### src/rtl/y86_pkg.sv
// Shared constants for the Y86-64 SEQ execute stage: instruction codes,
// ALU function selects and branch/cmov condition codes.
package y86_pkg;

    localparam logic [3:0] I_HALT   = 4'h0;
    localparam logic [3:0] I_NOP    = 4'h1;
    localparam logic [3:0] I_CMOVXX = 4'h2;
    localparam logic [3:0] I_IRMOVQ = 4'h3;
    localparam logic [3:0] I_RMMOVQ = 4'h4;
    localparam logic [3:0] I_MRMOVQ = 4'h5;
    localparam logic [3:0] I_OPQ    = 4'h6;
    localparam logic [3:0] I_JXX    = 4'h7;
    localparam logic [3:0] I_CALL   = 4'h8;
    localparam logic [3:0] I_RET    = 4'h9;
    localparam logic [3:0] I_PUSHQ  = 4'hA;
    localparam logic [3:0] I_POPQ   = 4'hB;
    localparam logic [3:0] I_IADDQ  = 4'hC;

    localparam logic [1:0] ALU_ADD = 2'd0;
    localparam logic [1:0] ALU_SUB = 2'd1;
    localparam logic [1:0] ALU_AND = 2'd2;
    localparam logic [1:0] ALU_XOR = 2'd3;

    localparam logic [3:0] C_ALWAYS = 4'd0;
    localparam logic [3:0] C_LE     = 4'd1;
    localparam logic [3:0] C_L      = 4'd2;
    localparam logic [3:0] C_E      = 4'd3;
    localparam logic [3:0] C_NE     = 4'd4;
    localparam logic [3:0] C_GE     = 4'd5;
    localparam logic [3:0] C_G      = 4'd6;

    // OPq function codes above XOR are not defined by the ISA.
    function automatic logic opq_fn_valid(input logic [3:0] fn);
        return fn < 4'd4;
    endfunction

endpackage

### src/rtl/y86_alu.sv
// Combinational Y86 ALU: result = aluB op aluA, plus zero/sign/overflow flags.
module y86_alu
    import y86_pkg::*;
#(
    parameter int W = 64
) (
    input  logic [W-1:0] aluA,
    input  logic [W-1:0] aluB,
    input  logic [1:0]   alu_fn,
    output logic [W-1:0] result,
    output logic         zf,
    output logic         sf,
    output logic         of
);

    always_comb begin
        result = '0;
        of     = 1'b0;
        case (alu_fn)
            ALU_ADD: begin
                result = aluB + aluA;
                of     = (aluA[W-1] == aluB[W-1]) && (result[W-1] != aluB[W-1]);
            end
            ALU_SUB: begin
                result = aluB - aluA;
                of     = (aluB[W-1] != aluA[W-1]) && (result[W-1] != aluB[W-1]);
            end
            ALU_AND: result = aluB & aluA;
            ALU_XOR: result = aluB ^ aluA;
            default: begin
                result = '0;
                of     = 1'b0;
            end
        endcase
    end

    assign zf = (result == '0);
    assign sf = result[W-1];

endmodule

### src/rtl/y86_execute_stage.sv
// Y86-64 SEQ execute stage: operand muxing, ALU, condition-code register and
// cmov/jump condition. Define EXECUTE_IADDQ_EN to enable the iaddq instruction.
module y86_execute_stage
    import y86_pkg::*;
#(
    parameter int W = 64
) (
    input  logic         clk,
    input  logic         rst,
    input  logic [3:0]   icode,
    input  logic [3:0]   ifun,
    input  logic [W-1:0] valA,
    input  logic [W-1:0] valB,
    input  logic [W-1:0] valC,
    output logic [W-1:0] valE,
    output logic         Cnd,
    output logic         ZF,
    output logic         SF,
    output logic         OF,
    output logic [1:0]   alu_fn
);

    localparam logic [W-1:0] STACK_STEP = W'(8);
    localparam logic [W-1:0] STACK_DOWN = '0 - STACK_STEP;

    logic [W-1:0] aluA;
    logic [W-1:0] aluB;
    logic [1:0]   fn_sel;
    logic         set_cc;
    logic [W-1:0] alu_result;
    logic         new_zf;
    logic         new_sf;
    logic         new_of;
    logic         cond_ok;

    // Unused operands stay zero so that an add yields valE=0 for
    // halt/nop/jXX and any undefined instruction.
    always_comb begin
        aluA   = '0;
        aluB   = '0;
        fn_sel = ALU_ADD;
        set_cc = 1'b0;
        case (icode)
            I_CMOVXX: aluA = valA;
            I_IRMOVQ: aluA = valC;
            I_RMMOVQ, I_MRMOVQ: begin
                aluA = valC;
                aluB = valB;
            end
            I_OPQ: begin
                if (opq_fn_valid(ifun)) begin
                    aluA   = valA;
                    aluB   = valB;
                    fn_sel = ifun[1:0];
                    set_cc = 1'b1;
                end
            end
            I_CALL, I_PUSHQ: begin
                aluA = STACK_DOWN;
                aluB = valB;
            end
            I_RET, I_POPQ: begin
                aluA = STACK_STEP;
                aluB = valB;
            end
`ifdef EXECUTE_IADDQ_EN
            I_IADDQ: begin
                aluA   = valC;
                aluB   = valB;
                set_cc = 1'b1;
            end
`else
            I_IADDQ: begin
                aluA = '0;
                aluB = '0;
            end
`endif
            default: begin
                aluA = '0;
                aluB = '0;
            end
        endcase
    end

    y86_alu #(.W(W)) u_alu (
        .aluA   (aluA),
        .aluB   (aluB),
        .alu_fn (fn_sel),
        .result (alu_result),
        .zf     (new_zf),
        .sf     (new_sf),
        .of     (new_of)
    );

    assign valE   = alu_result;
    assign alu_fn = fn_sel;

    // Reset takes priority over a flag-setting instruction on the same edge.
    always_ff @(posedge clk) begin
        if (rst) begin
            ZF <= 1'b1;
            SF <= 1'b0;
            OF <= 1'b0;
        end else if (set_cc) begin
            ZF <= new_zf;
            SF <= new_sf;
            OF <= new_of;
        end
    end

    // Conditions read the registered flags, not this cycle's ALU flags.
    always_comb begin
        cond_ok = 1'b0;
        case (ifun)
            C_ALWAYS: cond_ok = 1'b1;
            C_LE:     cond_ok = (SF ^ OF) | ZF;
            C_L:      cond_ok = SF ^ OF;
            C_E:      cond_ok = ZF;
            C_NE:     cond_ok = !ZF;
            C_GE:     cond_ok = !(SF ^ OF);
            C_G:      cond_ok = !(SF ^ OF) & !ZF;
            default:  cond_ok = 1'b0;
        endcase
    end

    assign Cnd = ((icode == I_CMOVXX) || (icode == I_JXX)) && cond_ok;

endmodule

### config.mk
export PLATFORM = asap7
export DESIGN_NAME = y86_execute_stage
export DESIGN_NICKNAME = d
export VERILOG_FILES = /design/src/rtl/y86_pkg.sv /design/src/rtl/y86_alu.sv /design/src/rtl/y86_execute_stage.sv
export SDC_FILE = /design/constraint.sdc
export NUM_CORES = 1
export LEC_CHECK = 0
export BUFFER_PORTS_ARGS = -buffer_cell BUFx4_ASAP7_75t_R
export CAP_MARGIN = 30
export CORE_MARGIN = 1
export CORE_UTILIZATION = 23
export CORNER = WC
export CTS_CLUSTER_DIAMETER = 50
export CTS_CLUSTER_SIZE = 14
export DETAILED_ROUTE_END_ITERATION = 10
export GPL_ROUTABILITY_DRIVEN = 1
export PLACE_DENSITY_LB_ADDON = 0.08
export RECOVER_POWER = 25
export SETUP_SLACK_MARGIN = 15.0
export SLEW_MARGIN = 25
export SYNTH_ARGS = -nofsm -noshare
export SYNTH_HDL_FRONTEND = slang
export SYNTH_SLANG_ARGS = --single-unit
### constraint.sdc
# times in ps, capacitances in fF
create_clock -name clk -period 2250 [get_ports clk]
set_clock_uncertainty 10 [all_clocks]
set_input_delay 562.5 -clock clk [delete_from_list [all_inputs] [get_ports clk]]
set_output_delay 562.5 -clock clk [all_outputs]
set_load 0.5 [all_outputs]
### asap7_excerpts/config.mk
# Some lines of asap7/config.mk
# The design's config.mk overrides what is set with ?=.
export DONT_USE_CELLS          = *x1p*_ASAP7* *xp*_ASAP7*
export DONT_USE_CELLS          += SDF* ICG*
export IO_PLACER_H             ?= M4
export IO_PLACER_V             ?= M5
export MIN_ROUTING_LAYER       ?= M2
export MIN_CLK_ROUTING_LAYER   ?= M4
export MAX_ROUTING_LAYER       ?= M7
### asap7_excerpts/tech.lef
# Some lines of asap7/lef/asap7_tech_1x_201209.lef
LAYER M2
  TYPE ROUTING ;
  DIRECTION HORIZONTAL ;
  WIDTH 0.018 ;
  PITCH 0.045 0.036 ;
END M2
LAYER M3
  TYPE ROUTING ;
  DIRECTION VERTICAL ;
  PITCH 0.036 ;
  WIDTH 0.018 ;
END M3
LAYER M4
  TYPE ROUTING ;
  DIRECTION HORIZONTAL ;
  PITCH 0.048 ;
  WIDTH 0.024 ;
END M4
LAYER M5
  TYPE ROUTING ;
  DIRECTION VERTICAL ;
  PITCH 0.048 ;
  WIDTH 0.024 ;
END M5
LAYER M6
  TYPE ROUTING ;
  DIRECTION HORIZONTAL ;
  PITCH 0.064 ;
  WIDTH 0.032 ;
END M6
LAYER M7
  TYPE ROUTING ;
  DIRECTION VERTICAL ;
  PITCH 0.064 ;
  WIDTH 0.032 ;
  TYPE ROUTING ;
  DIRECTION VERTICAL ;
END M7
# Some lines of asap7/lef/asap7sc7p5t_28_R_1x_220121a.lef
SITE asap7sc7p5t
  CLASS CORE ;
  SIZE 0.054 BY 0.270 ;
END asap7sc7p5t
### asap7_excerpts/setRC.tcl
# Some lines of asap7/setRC.tcl
# Resistance in kohm and capacitance in fF, per um of wire. Final timing uses extracted values instead.
set_layer_rc -layer M2 -resistance 4.62311E-02 -capacitance 1.84542E-01
set_layer_rc -layer M3 -resistance 3.63251E-02 -capacitance 1.53955E-01
set_layer_rc -layer M4 -resistance 2.03083E-02 -capacitance 1.89434E-01
set_layer_rc -layer M5 -resistance 1.93005E-02 -capacitance 1.71593E-01
set_layer_rc -layer M6 -resistance 1.18619E-02 -capacitance 1.76146E-01
set_layer_rc -layer M7 -resistance 1.25311E-02 -capacitance 1.47030E-01
set_wire_rc -signal -resistance 3.23151E-02 -capacitance 1.73323E-01
set_wire_rc -clock -resistance 5.13971E-02 -capacitance 1.44549E-01
### asap7_excerpts/cells.lib
/* Excerpt of the cell library that the flow read, with its values unchanged. Cells: for some kinds
   of gate, the type with the most instances after synthesis of run 1. Some cells of the worst setup
   path after layout of run 1 are included. Delay tables are given for some arcs of that path. The
   other tables are samples, cut to their first index points. All files have the units and
   conditions of the first. Everything else is left out. */
/* asap7/lib/NLDM/asap7sc7p5t_AO_RVT_SS_nldm_211120.lib.gz */
library (asap7sc7p5t_AO_RVT_SS_nldm_211120) {
  delay_model : table_lookup;
  capacitive_load_unit (1,ff);
  leakage_power_unit : "1pW";
  time_unit : "1ps";
  voltage_unit : "1V";
  nom_temperature : 100;
  nom_voltage : 0.63;
  operating_conditions (PVT_0P63V_100C) {
    process : 1;
    temperature : 100;
    voltage : 0.63;
  }
  cell (AO21x1_ASAP7_75t_R) {
    area : 0.08748;
    leakage_power () {
      value : 1595.57;
    }
    pin (Y) {
      direction : output;
      function : "(A1 * A2) + (B)";
    }
    pin (A1) {
      direction : input;
      capacitance : 0.514506;
      rise_capacitance : 0.514506;
      fall_capacitance : 0.50706;
    }
    pin (A2) {
      direction : input;
      capacitance : 0.528252;
      rise_capacitance : 0.528014;
      fall_capacitance : 0.528252;
    }
    pin (B) {
      direction : input;
      capacitance : 0.529141;
      rise_capacitance : 0.525341;
      fall_capacitance : 0.529141;
    }
  }
}
/* asap7/lib/NLDM/asap7sc7p5t_INVBUF_RVT_SS_nldm_220122.lib.gz */
library (asap7sc7p5t_INVBUF_RVT_SS_nldm_211120) {
  lu_table_template (delay_template_7x7_x1) {
    variable_1 : input_net_transition;
    variable_2 : total_output_net_capacitance;
  }
  cell (BUFx2_ASAP7_75t_R) {
    area : 0.0729;
    leakage_power () {
      value : 1885.9;
    }
    pin (Y) {
      direction : output;
      function : "A";
    }
    pin (A) {
      direction : input;
      capacitance : 0.5065;
      rise_capacitance : 0.5065;
      fall_capacitance : 0.506375;
    }
  }
  cell (BUFx4_ASAP7_75t_R) {
    area : 0.10206;
    pin (Y) {
      direction : output;
      function : "A";
      timing () {
        related_pin : "A";
        timing_sense : positive_unate;
        timing_type : combinational;
        cell_fall (delay_template_7x7_x1) {
          index_1 ("5, 10, 20, 40, 80, 160, 320");
          index_2 ("2.88, 5.76, 11.52, 23.04, 46.08, 92.16, 184.32");
          values ( \
            "39.754, 45.3062, 54.242, 69.6961, 98.4042, 154.572, 266.457", \
            "41.3493, 46.899, 55.8737, 71.2988, 99.9874, 156.179, 268.107", \
            "44.8485, 50.4083, 59.4001, 74.8202, 103.532, 159.745, 271.653", \
            "52.3152, 57.8161, 66.8055, 82.2616, 110.973, 167.198, 279.097", \
            "66.2139, 71.813, 80.8017, 96.1431, 124.639, 180.904, 293.059", \
            "86.3026, 92.5362, 102.195, 118.1, 146.905, 202.523, 314.259", \
            "112.779, 119.771, 130.383, 147.168, 176.588, 232.386, 343.491" \
          );
        }
      }
    }
    pin (A) {
      direction : input;
      capacitance : 0.511385;
      rise_capacitance : 0.511385;
      fall_capacitance : 0.510635;
    }
  }
  cell (INVx1_ASAP7_75t_R) {
    area : 0.04374;
    leakage_power () {
      value : 707.158;
    }
    pin (Y) {
      direction : output;
      function : "!A";
    }
    pin (A) {
      direction : input;
      capacitance : 0.578766;
      rise_capacitance : 0.578766;
      fall_capacitance : 0.578112;
    }
  }
}
/* asap7/lib/NLDM/asap7sc7p5t_SIMPLE_RVT_SS_nldm_211120.lib.gz */
library (asap7sc7p5t_SIMPLE_RVT_SS_nldm_211120) {
  lu_table_template (delay_template_7x7_x1) {
    variable_1 : input_net_transition;
    variable_2 : total_output_net_capacitance;
  }
  power_lut_template (power_template_7x7_x1) {
    variable_1 : input_transition_time;
    variable_2 : total_output_net_capacitance;
  }
  cell (AND2x2_ASAP7_75t_R) {
    area : 0.08748;
    leakage_power () {
      value : 2258.46;
    }
    pin (Y) {
      direction : output;
      function : "(A * B)";
      internal_power () {
        related_pin : "B";
        rise_power (power_template_7x7_x1) {
          index_1 ("5, 10, 20");
          index_2 ("1.44, 2.88");
          values ( \
            "0.138848, 0.144898", \
            "0.13715, 0.142799", \
            "0.133599, 0.138831" \
          );
        }
      }
    }
    pin (A) {
      direction : input;
      capacitance : 0.447496;
      rise_capacitance : 0.447496;
      fall_capacitance : 0.437154;
    }
    pin (B) {
      direction : input;
      capacitance : 0.490388;
      rise_capacitance : 0.489888;
      fall_capacitance : 0.490388;
    }
  }
  cell (AND3x1_ASAP7_75t_R) {
    area : 0.08748;
    pin (Y) {
      direction : output;
      function : "(A * B * C)";
      timing () {
        related_pin : "B";
        timing_sense : positive_unate;
        timing_type : combinational;
        cell_fall (delay_template_7x7_x1) {
          index_1 ("5, 10, 20, 40, 80, 160, 320");
          index_2 ("0.72, 1.44, 2.88, 5.76, 11.52, 23.04, 46.08");
          values ( \
            "21.2872, 25.2997, 32.601, 46.6957, 74.6211, 130.326, 241.637", \
            "23.0361, 27.0457, 34.3671, 48.4684, 76.4043, 132.106, 243.427", \
            "26.694, 30.712, 38.0448, 52.1525, 80.0903, 135.803, 247.126", \
            "32.9208, 37.0478, 44.3985, 58.5406, 86.488, 142.225, 253.532", \
            "41.2088, 45.5253, 53.1073, 67.4023, 95.4054, 151.091, 262.417", \
            "51.7763, 56.5005, 64.3904, 78.7913, 106.837, 162.709, 273.983", \
            "64.6743, 69.9823, 78.302, 93.1438, 121.319, 177.171, 288.703" \
          );
        }
      }
    }
    pin (A) {
      direction : input;
      capacitance : 0.548668;
      rise_capacitance : 0.547046;
      fall_capacitance : 0.548668;
    }
    pin (B) {
      direction : input;
      capacitance : 0.511133;
      rise_capacitance : 0.511133;
      fall_capacitance : 0.501984;
    }
    pin (C) {
      direction : input;
      capacitance : 0.510343;
      rise_capacitance : 0.510343;
      fall_capacitance : 0.499426;
    }
  }
  cell (OR3x1_ASAP7_75t_R) {
    area : 0.08748;
    pin (Y) {
      direction : output;
      function : "(A) + (B) + (C)";
      timing () {
        related_pin : "B";
        timing_sense : positive_unate;
        timing_type : combinational;
        cell_fall (delay_template_7x7_x1) {
          index_1 ("5, 10, 20, 40, 80, 160, 320");
          index_2 ("0.72, 1.44, 2.88, 5.76, 11.52, 23.04, 46.08");
          values ( \
            "42.4077, 47.9222, 56.9502, 72.4398, 101.04, 156.972, 268.35", \
            "43.5176, 49.032, 58.0555, 73.559, 102.169, 158.074, 269.471", \
            "45.6194, 51.1394, 60.1678, 75.676, 104.29, 160.214, 271.598", \
            "49.9718, 55.5064, 64.4964, 80.0209, 108.62, 164.55, 275.939", \
            "57.4705, 63.2275, 72.5394, 88.192, 116.881, 172.776, 284.184", \
            "68.266, 74.3146, 83.9435, 100.062, 129.31, 185.488, 296.961", \
            "84.5039, 91.0734, 101.278, 117.925, 147.395, 203.894, 316.015" \
          );
        }
      }
    }
    pin (A) {
      direction : input;
      capacitance : 0.549179;
      rise_capacitance : 0.549179;
      fall_capacitance : 0.548439;
    }
    pin (B) {
      direction : input;
      capacitance : 0.510903;
      rise_capacitance : 0.504309;
      fall_capacitance : 0.510903;
    }
    pin (C) {
      direction : input;
      capacitance : 0.511424;
      rise_capacitance : 0.50249;
      fall_capacitance : 0.511424;
    }
  }
}
# [Cells and area after synthesis of run 1, for the excerpt's cell types]
[synth_cell_usage] cell_type="AND2x2" n=297 total_area_um2=25.982
[synth_cell_usage] cell_type="AO21x1" n=263 total_area_um2=23.007
[synth_cell_usage] cell_type="BUFx2" n=179 total_area_um2=13.049
[synth_cell_usage] cell_type="AND3x1" n=166 total_area_um2=14.522
[synth_cell_usage] cell_type="INVx1" n=164 total_area_um2=7.173
[synth_cell_usage] cell_type="OR3x1" n=61 total_area_um2=5.336
[synth_cell_usage] cell_type="types not in the excerpt (45)" n=1412 total_area_um2=174.333
[synth_cell_usage] cell_type="all cells" n=2542 total_area_um2=263.402

# [Cell delays on the worst setup path of the routed design of run 1]
# Extracted parasitics: loads include the wires, and delays are computed at the effective capacitance, not at the whole load.
[layout_launch] path_type="input -> output" input_arrival_ps=562.5
[layout_path_arcs] cell_type="BUFx4" pins="A to Y" edges="rise to rise" input_wire_delay_ps=0.1 input_transition_ps=0.2 output_load_fF=18.94 cell_delay_ps=55.8
[layout_path_arcs] cell_type="XNOR2x1" pins="A to Y" edges="rise to rise" input_wire_delay_ps=9.0 input_transition_ps=87.4 output_load_fF=1.82 cell_delay_ps=54.1
[layout_path_arcs] cell_type="AOI21x1" pins="B to Y" edges="rise to fall" input_wire_delay_ps=0.2 input_transition_ps=51.0 output_load_fF=9.21 cell_delay_ps=55.5
[layout_path_arcs] cell_type="BUFx2" pins="A to Y" edges="fall to fall" input_wire_delay_ps=5.4 input_transition_ps=109.5 output_load_fF=21.89 cell_delay_ps=107.7
[layout_path_arcs] cell_type="AND2x2" pins="B to Y" edges="fall to fall" input_wire_delay_ps=4.9 input_transition_ps=126.3 output_load_fF=1.91 cell_delay_ps=62.5
[layout_path_arcs] cell_type="OR4x1" pins="D to Y" edges="fall to fall" input_wire_delay_ps=0.1 input_transition_ps=22.2 output_load_fF=5.68 cell_delay_ps=92.1
[layout_path_arcs] cell_type="AND2x2" pins="B to Y" edges="fall to fall" input_wire_delay_ps=1.0 input_transition_ps=74.4 output_load_fF=6.36 cell_delay_ps=64.9
[layout_path_arcs] cell_type="OR5x1" pins="B to Y" edges="fall to fall" input_wire_delay_ps=0.7 input_transition_ps=41.7 output_load_fF=2.81 cell_delay_ps=87.5
[layout_path_arcs] cell_type="AO21x1" pins="A1 to Y" edges="fall to fall" input_wire_delay_ps=0.6 input_transition_ps=49.1 output_load_fF=2.68 cell_delay_ps=53.3
[layout_path_arcs] cell_type="NAND2x1" pins="A to Y" edges="fall to rise" input_wire_delay_ps=0.5 input_transition_ps=36.0 output_load_fF=5.60 cell_delay_ps=57.2
[layout_path_arcs] cell_type="AOI211x1" pins="A1 to Y" edges="rise to fall" input_wire_delay_ps=1.9 input_transition_ps=93.9 output_load_fF=4.13 cell_delay_ps=72.9
[layout_path_arcs] cell_type="OR3x1" pins="B to Y" edges="fall to fall" input_wire_delay_ps=1.4 input_transition_ps=102.2 output_load_fF=1.25 cell_delay_ps=64.7
[layout_path_arcs] cell_type="AND3x1" pins="B to Y" edges="fall to fall" input_wire_delay_ps=0.1 input_transition_ps=26.2 output_load_fF=1.43 cell_delay_ps=32.6
[layout_path_arcs] cell_type="AOI211x1" pins="C to Y" edges="fall to rise" input_wire_delay_ps=0.2 input_transition_ps=23.8 output_load_fF=2.22 cell_delay_ps=37.6
[layout_path_arcs] cell_type="AO32x1" pins="B1 to Y" edges="rise to rise" input_wire_delay_ps=0.1 input_transition_ps=72.6 output_load_fF=1.86 cell_delay_ps=61.9
[layout_path_arcs] cell_type="OAI21x1" pins="B to Y" edges="rise to fall" input_wire_delay_ps=0.2 input_transition_ps=38.3 output_load_fF=1.19 cell_delay_ps=23.6
[layout_path_arcs] cell_type="BUFx4" pins="A to Y" edges="fall to fall" input_wire_delay_ps=0.2 input_transition_ps=26.7 output_load_fF=0.69 cell_delay_ps=43.2
[layout_path_end] arrival_ps=1616.0 t_required_ps=1677.5 slack_ps=61.5

==> impl_metrics.toml, run 1 <==
[timing]
post-route-period-util = 0.973
finalCriticalPeriod_ps = 2189
holdWs_ps = 87.8
finalSetupViolCount = 0
tightest_slew_ps = 316
finalSetupTns_ps = 0
rsz0062_at_grt = "false"
fmax_ghz = 0.457
finalHoldViolCount = 0
relSlewSlack = 0.0120
finalMaxSlewViolations = 0

[placed_design]
hpwl_um = 10700
gp_congestion = 0.644
port_buffers = 271

[worst_setup_path]
critPathMaxFanout = 25
crit_path_end_kind = "primary output"
critical_path_class = "input port to primary output"
required_ps = 1678
worst_path_largest_cell_delay_ps = 108
slowest_stage = "BUFx2"
worstPathCellList = "BUFx4, XNOR2x1, AOI21x1, BUFx2, AND2x2, OR4x1, AND2x2, OR5x1, AO21x1, NAND2x1, AOI211x1, OR3x1, AND3x1, AOI211x1, AO32x1, OAI21x1, BUFx4"
start_kind = "input port"
critPathArrivalTime_ps = 1616

[drt]
drt_iter0_drc = 721
ant_nets = 0
vias = 27800
drc_errors = 0
dr.pass1.iters = 4
wl_per_cell_um = 4.32
viasPerCell = 9.33
wl_um = 12900

[clock_tree]
tritoncts = "done"
htreeDepth = 1
cts_buffers = 3
hold_buffers = 0
cts_setup_buffers = 0
clk_latency_ps = 57
cts_root_buffer = "BUFx8"
clk_pin_slew_worst_paths_ps = 13
cts_resized = 0
clk_path_buf_depth = 2
cts.sinks = 3

[global_routing]
grt_max_degree = 76
grt_pass1_wl_um = 17200
grt_usage = 0.114
first_global_vias = 24100
grt-ovfl-total = 0

[die]
die_h_um = 35.8
die-area_mm2 = 0.00128
ios = 272
row_count = 125
die_w_um = 35.8
start_util = 0.231
coreArea_mm2 = 0.00114

[synthesis]
yosysTopAreaCellShare = 0.0986
syn_nets = 2746
ys_async_sr_fraction = 0
synth_area_leaders = "AND2x2, AO21x1, XNOR2x2, AND4x1, AND3x1"
synth_commonest_cells = "AND2x2, AO21x1, BUFx2, AND3x1, INVx1"
synthCells = 2542
synth_flop_cell = "DFFHQNx1"
ys_types = 51
yosysTopAreaCell = "AND2x2"
yosysMostFrequentCell = "AND2x2"
yosysSeqAreaShare = 0.00332
syn_area_per_cell_um2 = 0.104
syn-cell-area_um2 = 263
ys_ff_latch = 3
ys_warn_count = 1

[pwr]
p_per_area_mw_per_mm2 = 657
peakVddDrop_uv = 167
p_leak_uw = 3.53

[worst_hold_path]
holdCritPathClass = "flip-flop to flip-flop"

[status]
status = "completed"

[job]
drv_cap = 0

[cells_and_area]
drive_above_1_share = 0.417
areaGrowthSynthToFinish_pct = 10.3
diodes = 0
layout.nets = 2870
flip-flops by register name, summed over array words and instances, names as in the netlist:
signal / flops
OF: 1
ZF: 1
SF: 1
cell families (layout without fill, tap and decap cells):
group                    after synthesis  after routing  synth area share
AO/OA/AOI/OAI                        772            772             0.355
AND/OR/NAND/NOR                     1177           1177             0.427
XOR/XNOR                             156            156            0.0951
adder cells (fa/ha/maj)               67             67            0.0339
flip-flops                             3              3           0.00332
buffers and inverters                367            490            0.0860
worst paths after layout:
kind                                 startpoint  depth (start not counted)              end  slack [ps]
worst min register to register  OF$_SDFFE_PP0P_                          1  OF$_SDFFE_PP0P_          88
worst max register to register  ZF$_SDFFE_PP1P_                          2  ZF$_SDFFE_PP1P_        2025
worst max-delay path                   icode[2]                         17         valE[56]          61
worst min-delay path            OF$_SDFFE_PP0P_                          1  OF$_SDFFE_PP0P_          88
worst max-delay path, delay by kind of cell:
kind	cells	cell delay, ps
XOR/XNOR	1	54
AND/OR/NAND/NOR	7	462
buffers and inverters	3	207
AO/OA/AOI/OAI	6	305
metal layers:
metal | share of wire | global-route usage | routed length, µm
M7 | 0.00070 | 0.000824 | 9
M5 | 0.030 | 0.0209 | 392
M4 | 0.059 | 0.0149 | 754
M2 | 0.38 | 0.251 | 4930
M3 | 0.53 | 0.259 | 6780
M6 | 0 | 0 | 0
power breakdown:
| part | switching (µW) | internal, µW |
|---|---|---|
| sequential | 0.0203 | 1.28 |
| combinational | 97.8 | 83.5 |
| clock | 0.805 | 3.85 |
layout by cell type (no fill, tap or decap), drive strengths merged, types with 57 or more instances in the layout:
cell   netlist  layout
AND4       152     152
AOI21       68      68
NAND2      138     138
AO21       263     263
NOR2        68      68
OR2         58      58
OR5         57      57
OA21        88      88
OR3         62      62
MAJ         65      65
AND2       297     297
BUF        200     323
INV        167     167
XNOR2      131     131
AND3       166     166
OR4         83      83
AO32        61      61
AND5        72      72
through the flow:
stage | area (µm²) | util | std cells | total power, µW | setup WS [ps]
final | 291 | 0.255 | 2978 | 191 | 61.5
after detailed placement | 290 | 0.254 | 2972 | 185 | 98.7
after floorplan | 263 | - | 2542 | 139 | 287
after global routing | 291 | 0.255 | 2978 | 198 | 34.6
after global placement | 289 | 0.253 | 2970 | 185 | 109
after CTS | 290 | 0.254 | 2976 | 190 | 96.3
final cells by class:
type                            count  area [µm²]
Timing Repair Buffer              319        32.6
Fill cell                        5561         850
Sequential cell                     3       0.875
Multi-Input combinational cell   2172         240
Tap cell                          313        9.13
Clock buffer                        4       0.598
Inverter                          167        7.44
Note: power is estimated with default switching activity, not from simulation.
==> run 2: changes to the inputs <==
- ABC_AREA: unset -> 1
- CORE_UTILIZATION: 23 -> 45
- REMOVE_ABC_BUFFERS: unset -> 1
==> impl_metrics.toml, run 2 <==
[worst_setup_path]
cpMostUsedCell = "NOR2x1"
worst_path_largest_cell_delay_ps = 120
critPathMaxFanout = 28
start_kind = "input port"
critical_path_class = "input port to primary output"
cp_num_buf_inv = 7
critPathArrivalTime_ps = 1575
required_ps = 1678
crit_path_end_kind = "primary output"
path_delay_family = "simple AND/OR/NAND/NOR gates"
slowest_stage = "NAND2x1"
worstPathCellList = "BUFx4, INVx2, NAND3x1, NAND2x1, BUFx5, AOI21x1, NAND2x1, NOR2x1, NOR2x1, INVx2, NAND2x1, NOR2x1, INVx1, NOR2x1, AND2x2, AND2x2, AND2x2, NOR2x1, AND2x2, OAI21x1, NOR2x1, INVx1, BUFx4"

[clock_tree]
cts_buffers = 3
cts_root_buffer = "BUFx8"
tritoncts = "done"
cts_resized = 0
cts_setup_buffers = 0
clk_latency_ps = 57
htreeDepth = 1
clk_pin_slew_worst_paths_ps = 13
clk_path_buf_depth = 2
hold_buffers = 0
cts.sinks = 3

[placed_design]
placed_area_um2 = 323
gp_congestion = 0.693
port_buffers = 271
dp.cells = 3514
hpwl_um = 8960

[synthesis]
ys_ff_latch = 3
yosysTopAreaCellShare = 0.188
syn-cell-area_um2 = 293
ys_warn_count = 1
yosysTopAreaCell = "AOI21x1"
yosysSeqAreaShare = 0.00299
syn_area_per_cell_um2 = 0.0961
synthCells = 3045
synth_commonest_cells = "INVx1, AOI21x1, NAND2x1, OAI21x1, NOR2x1"
yosysMostFrequentCell = "INVx1"
synth_flop_cell = "DFFHQNx1"
ys_types = 42
synth_area_leaders = "AOI21x1, OAI21x1, NAND2x1, NOR2x1, INVx1"
ys_async_sr_fraction = 0

[cells_and_area]
drive_above_1_share = 0.224
final_cell_mix = "INVx1, AOI21x1, NAND2x1"
fin_cells = 3523
reg_top3 = "OF x1, SF x1, ZF x1"
fin_area_um2 = 325
layout_commonest_cell = "INVx1"
diodes = 0
layout.nets = 3492
utilization = 0.503
areaGrowthSynthToFinish_pct = 10.9

[global_routing]
grt_pass1_wl_um = 14600
grt_usage = 0.155
grt-ovfl-total = 0
grt_max_degree = 43
first_global_vias = 24600

[timing]
finalCriticalPeriod_ps = 2147
rsz0062_at_grt = "false"
post-route-period-util = 0.954
tightest_slew_ps = 287
holdWs_ps = 108
finalMaxSlewViolations = 0
relSlewSlack = 0.103
finalSetupViolCount = 0
finalHoldViolCount = 0
fmax_ghz = 0.466

[drt]
drc_errors = 0
vias = 27300
drt_iter0_drc = 336
dr.pass1.iters = 4
viasPerCell = 7.74
wl_um = 10000
wl_per_cell_um = 2.85
ant_nets = 0

[status]
status = "completed"

[job]
drv_cap = 0

[pwr]
peakVddDrop_uv = 174
power.total_uw = 166
p_leak_uw = 3.82
p_per_area_mw_per_mm2 = 510

[die]
die_w_um = 27.5
die_h_um = 27.5
row_count = 94
die-area_um2 = 756
start_util = 0.453
ios = 272
coreArea_um2 = 646

[worst_hold_path]
holdCritPathClass = "flip-flop to flip-flop"
-- run 2: cell count changes after synthesis, sizes merged, moves of 189 or more --
cell | before | now
AO21 | 263 | 74
AOI21 | 68 | 471
INV | 167 | 564
NAND2 | 138 | 551
NOR2 | 68 | 424
OAI21 | 45 | 419
-- run 2: metrics by stage --
step | setup TNS [ps] | setup slack (ps)
after floorplan | -10007 | -246
after global placement | 0 | 185
after detailed placement | 0 | 175
after CTS | 0 | 171
after global routing | 0 | 61.5
final | 0 | 103
-- run 2: path summary, 6_finish.rpt --
path	from	to	slack (ps)	depth (start not counted)
worst max-delay path	icode[3]	valE[56]	103	23
worst min-delay path	OF$_SDFFE_PP0P_	OF$_SDFFE_PP0P_	108	2
worst max register to register	SF$_SDFFE_PP0P_	SF$_SDFFE_PP0P_	2047	3
worst min register to register	OF$_SDFFE_PP0P_	OF$_SDFFE_PP0P_	108	2
-- run 2: area by class of cell --
class / count / area (µm²)
flip-flops and latches: 3 / 0.875
repair buffers: 304 / 31.0
fillers: 3922 / 321
well taps: 236 / 6.88
multi-input cells: 2412 / 260
clock buffers: 4 / 0.598
inverters: 564 / 25.2
-- run 2: cells by family after synthesis --
logic type / synth area share
AO/OA/AOI/OAI: 0.423
XOR/XNOR: 0.0143
adder cells (fa/ha/maj): 0.00543
buffers and inverters: 0.108
flip-flops: 0.00299
AND/OR/NAND/NOR: 0.446
-- run 2: worst register-to-register path: cells and delay by family, from the launching register on --
kind,cells,stage delay (ps)
flip-flops,1,81
buffers and inverters,1,26
AO/OA/AOI/OAI,2,66
-- run 2: where the power goes --
| group | leakage (µW) | switching (µW) | internal (µW) |
|---|---|---|---|
| Combinational | 3.80 | 101 | 54.6 |
| Clock | 0.0108 | 0.750 | 3.85 |
| Sequential | 0.00837 | 0.00952 | 1.27 |
| Total | 3.82 | 102 | 59.8 |
-- run 2: layer usage --
metal | routed length, µm | global-route usage | up-vias
M7 | 0 | 0 | -
M6 | 1 | 0 | 0
M2 | 3590 | 0.350 | 14900
M5 | 345 | 0.0298 | 2
M1 | - | - | 10300
M4 | 1030 | 0.0314 | 265
M3 | 5090 | 0.337 | 1783
==> run 3: changes to the inputs <==
- CORE_ASPECT_RATIO: unset -> 0.9
==> impl_metrics.toml, run 3 (synthesis gave the netlist of run 2 again) <==
[status]
status = "completed"

[global_routing]
grt_usage = 0.157
grt_pass1_wl_um = 14500
first_global_vias = 24400
grt_max_degree = 47
grt-ovfl-total = 0

[cells_and_area]
layout.nets = 3495
drive_above_1_share = 0.225
diodes = 0
final_cell_mix = "INVx1, AOI21x1, NAND2x1"
areaGrowthSynthToFinish_pct = 10.9
utilization = 0.503
reg_top3 = "OF x1, SF x1, ZF x1"
layout_commonest_cell = "INVx1"

[timing]
finalSetupTns_ps = 0
finalCriticalPeriod_ps = 2139
relSlewSlack = 0.0858
fmax_ghz = 0.468
finalHoldViolCount = 0
tightest_slew_ps = 293
timing.final.ws_setup_ps = 111
post-route-period-util = 0.951
finalSetupViolCount = 0
finalMaxSlewViolations = 0
rsz0062_at_grt = "false"

[worst_setup_path]
worstPathCellList = "BUFx4, INVx2, NAND3x1, NAND2x2, BUFx2, AOI21x1, NAND2x1, NOR2x1, NOR2x1, INVx1, NAND2x1, NOR2x1, AND2x2, INVx1, NOR2x1, AND2x2, AOI21x1, INVx1, NAND2x1, NAND2x1, AOI21x1, INVx1, BUFx4"
crit_path_end_kind = "primary output"
worst_path_largest_cell_delay_ps = 111
critPathMaxFanout = 18
start_kind = "input port"
critical_path_class = "input port to primary output"
required_ps = 1678
critPathArrivalTime_ps = 1566
slowest_stage = "NAND2x2"

[die]
start_util = 0.454
coreArea_um2 = 645
ios = 272
die_h_um = 26.2
row_count = 89
die-area_um2 = 757
die_w_um = 28.9

[drt]
viasPerCell = 7.79
drt_iter0_drc = 311
wl_m4_um = 1380
dr.pass1.iters = 5
drc_errors = 0
wl_per_cell_um = 2.88
m3WireLength_um = 4650
vias = 27300
ant_nets = 0
m2_length_um = 3910
wl_um = 10100

[clock_tree]
tritoncts = "done"
clk_latency_ps = 58
hold_buffers = 0
clk_pin_slew_worst_paths_ps = 14
cts_root_buffer = "BUFx8"
cts_resized = 0
cts.sinks = 3
htreeDepth = 1
clk_path_buf_depth = 2
cts_setup_buffers = 0
cts_buffers = 3

[placed_design]
hpwl_um = 9070
pre_cts_ws_ps = 165
port_buffers = 271
gp_congestion = 0.672

[job]
drv_cap = 0

[pwr]
peakVddDrop_uv = 461
p_leak_uw = 3.82
p_per_area_mw_per_mm2 = 513

[worst_hold_path]
holdCritPathClass = "flip-flop to flip-flop"
[run 3: worst paths after layout]
check,from,endpoint,slack (ps),depth (start not counted)
worst max-delay path,icode[1],valE[63],111,23
worst min-delay path,ZF$_SDFFE_PP1P_,ZF$_SDFFE_PP1P_,106,2
worst max register to register,SF$_SDFFE_PP0P_,SF$_SDFFE_PP0P_,2046,3
worst min register to register,ZF$_SDFFE_PP1P_,ZF$_SDFFE_PP1P_,106,2
[run 3: metrics by stage]
| step | hold slack, ps | cells | power, µW | area [µm²] |
|---|---|---|---|---|
| floorplan | 99.6 | 2979 | 124 | 286 |
| global placement | 104 | 3505 | 159 | 323 |
| detailed placement | 105 | 3507 | 160 | 324 |
| CTS | 106 | 3511 | 165 | 324 |
| global route | 113 | 3513 | 173 | 325 |
| finish | 106 | 3513 | 167 | 325 |
[run 3: power breakdown]
group          total [µW]  internal (µW)  switching, µW  leakage (µW)
registers            1.29           1.27        0.00936       0.00837
clock network        4.71           3.85          0.849        0.0108
logic                 161           54.6            102          3.80
total                 167           59.8            103          3.82
[run 3: critical path: cells and delay by family]
| family | cells | cell delay (ps) |
|---|---|---|
| buf+inv | 8 | 367 |
| compound gates | 3 | 92 |
| simple gates | 12 | 525 |
[run 3: layout make-up]
cell class / instances / area, µm²
well taps: 223 / 6.50
inverters: 564 / 25.2
fillers: 3925 / 320
multi-input cells: 2412 / 260
flip-flops and latches: 3 / 0.875
clock buffers: 4 / 0.598
repair buffers: 307 / 31.3
[run 3: metal layers]
| layer | up-vias | share of wire | track usage |
|---|---|---|---|
| M7 | - | 0 | 0 |
| M2 | 14900 | 0.39 | 0.383 |
| M1 | 10300 | - | - |
| M5 | 2 | 0.019 | 0.0149 |
| M3 | 1934 | 0.46 | 0.308 |
| M4 | 203 | 0.14 | 0.0527 |
| M6 | 0 | 0.00030 | 0 |
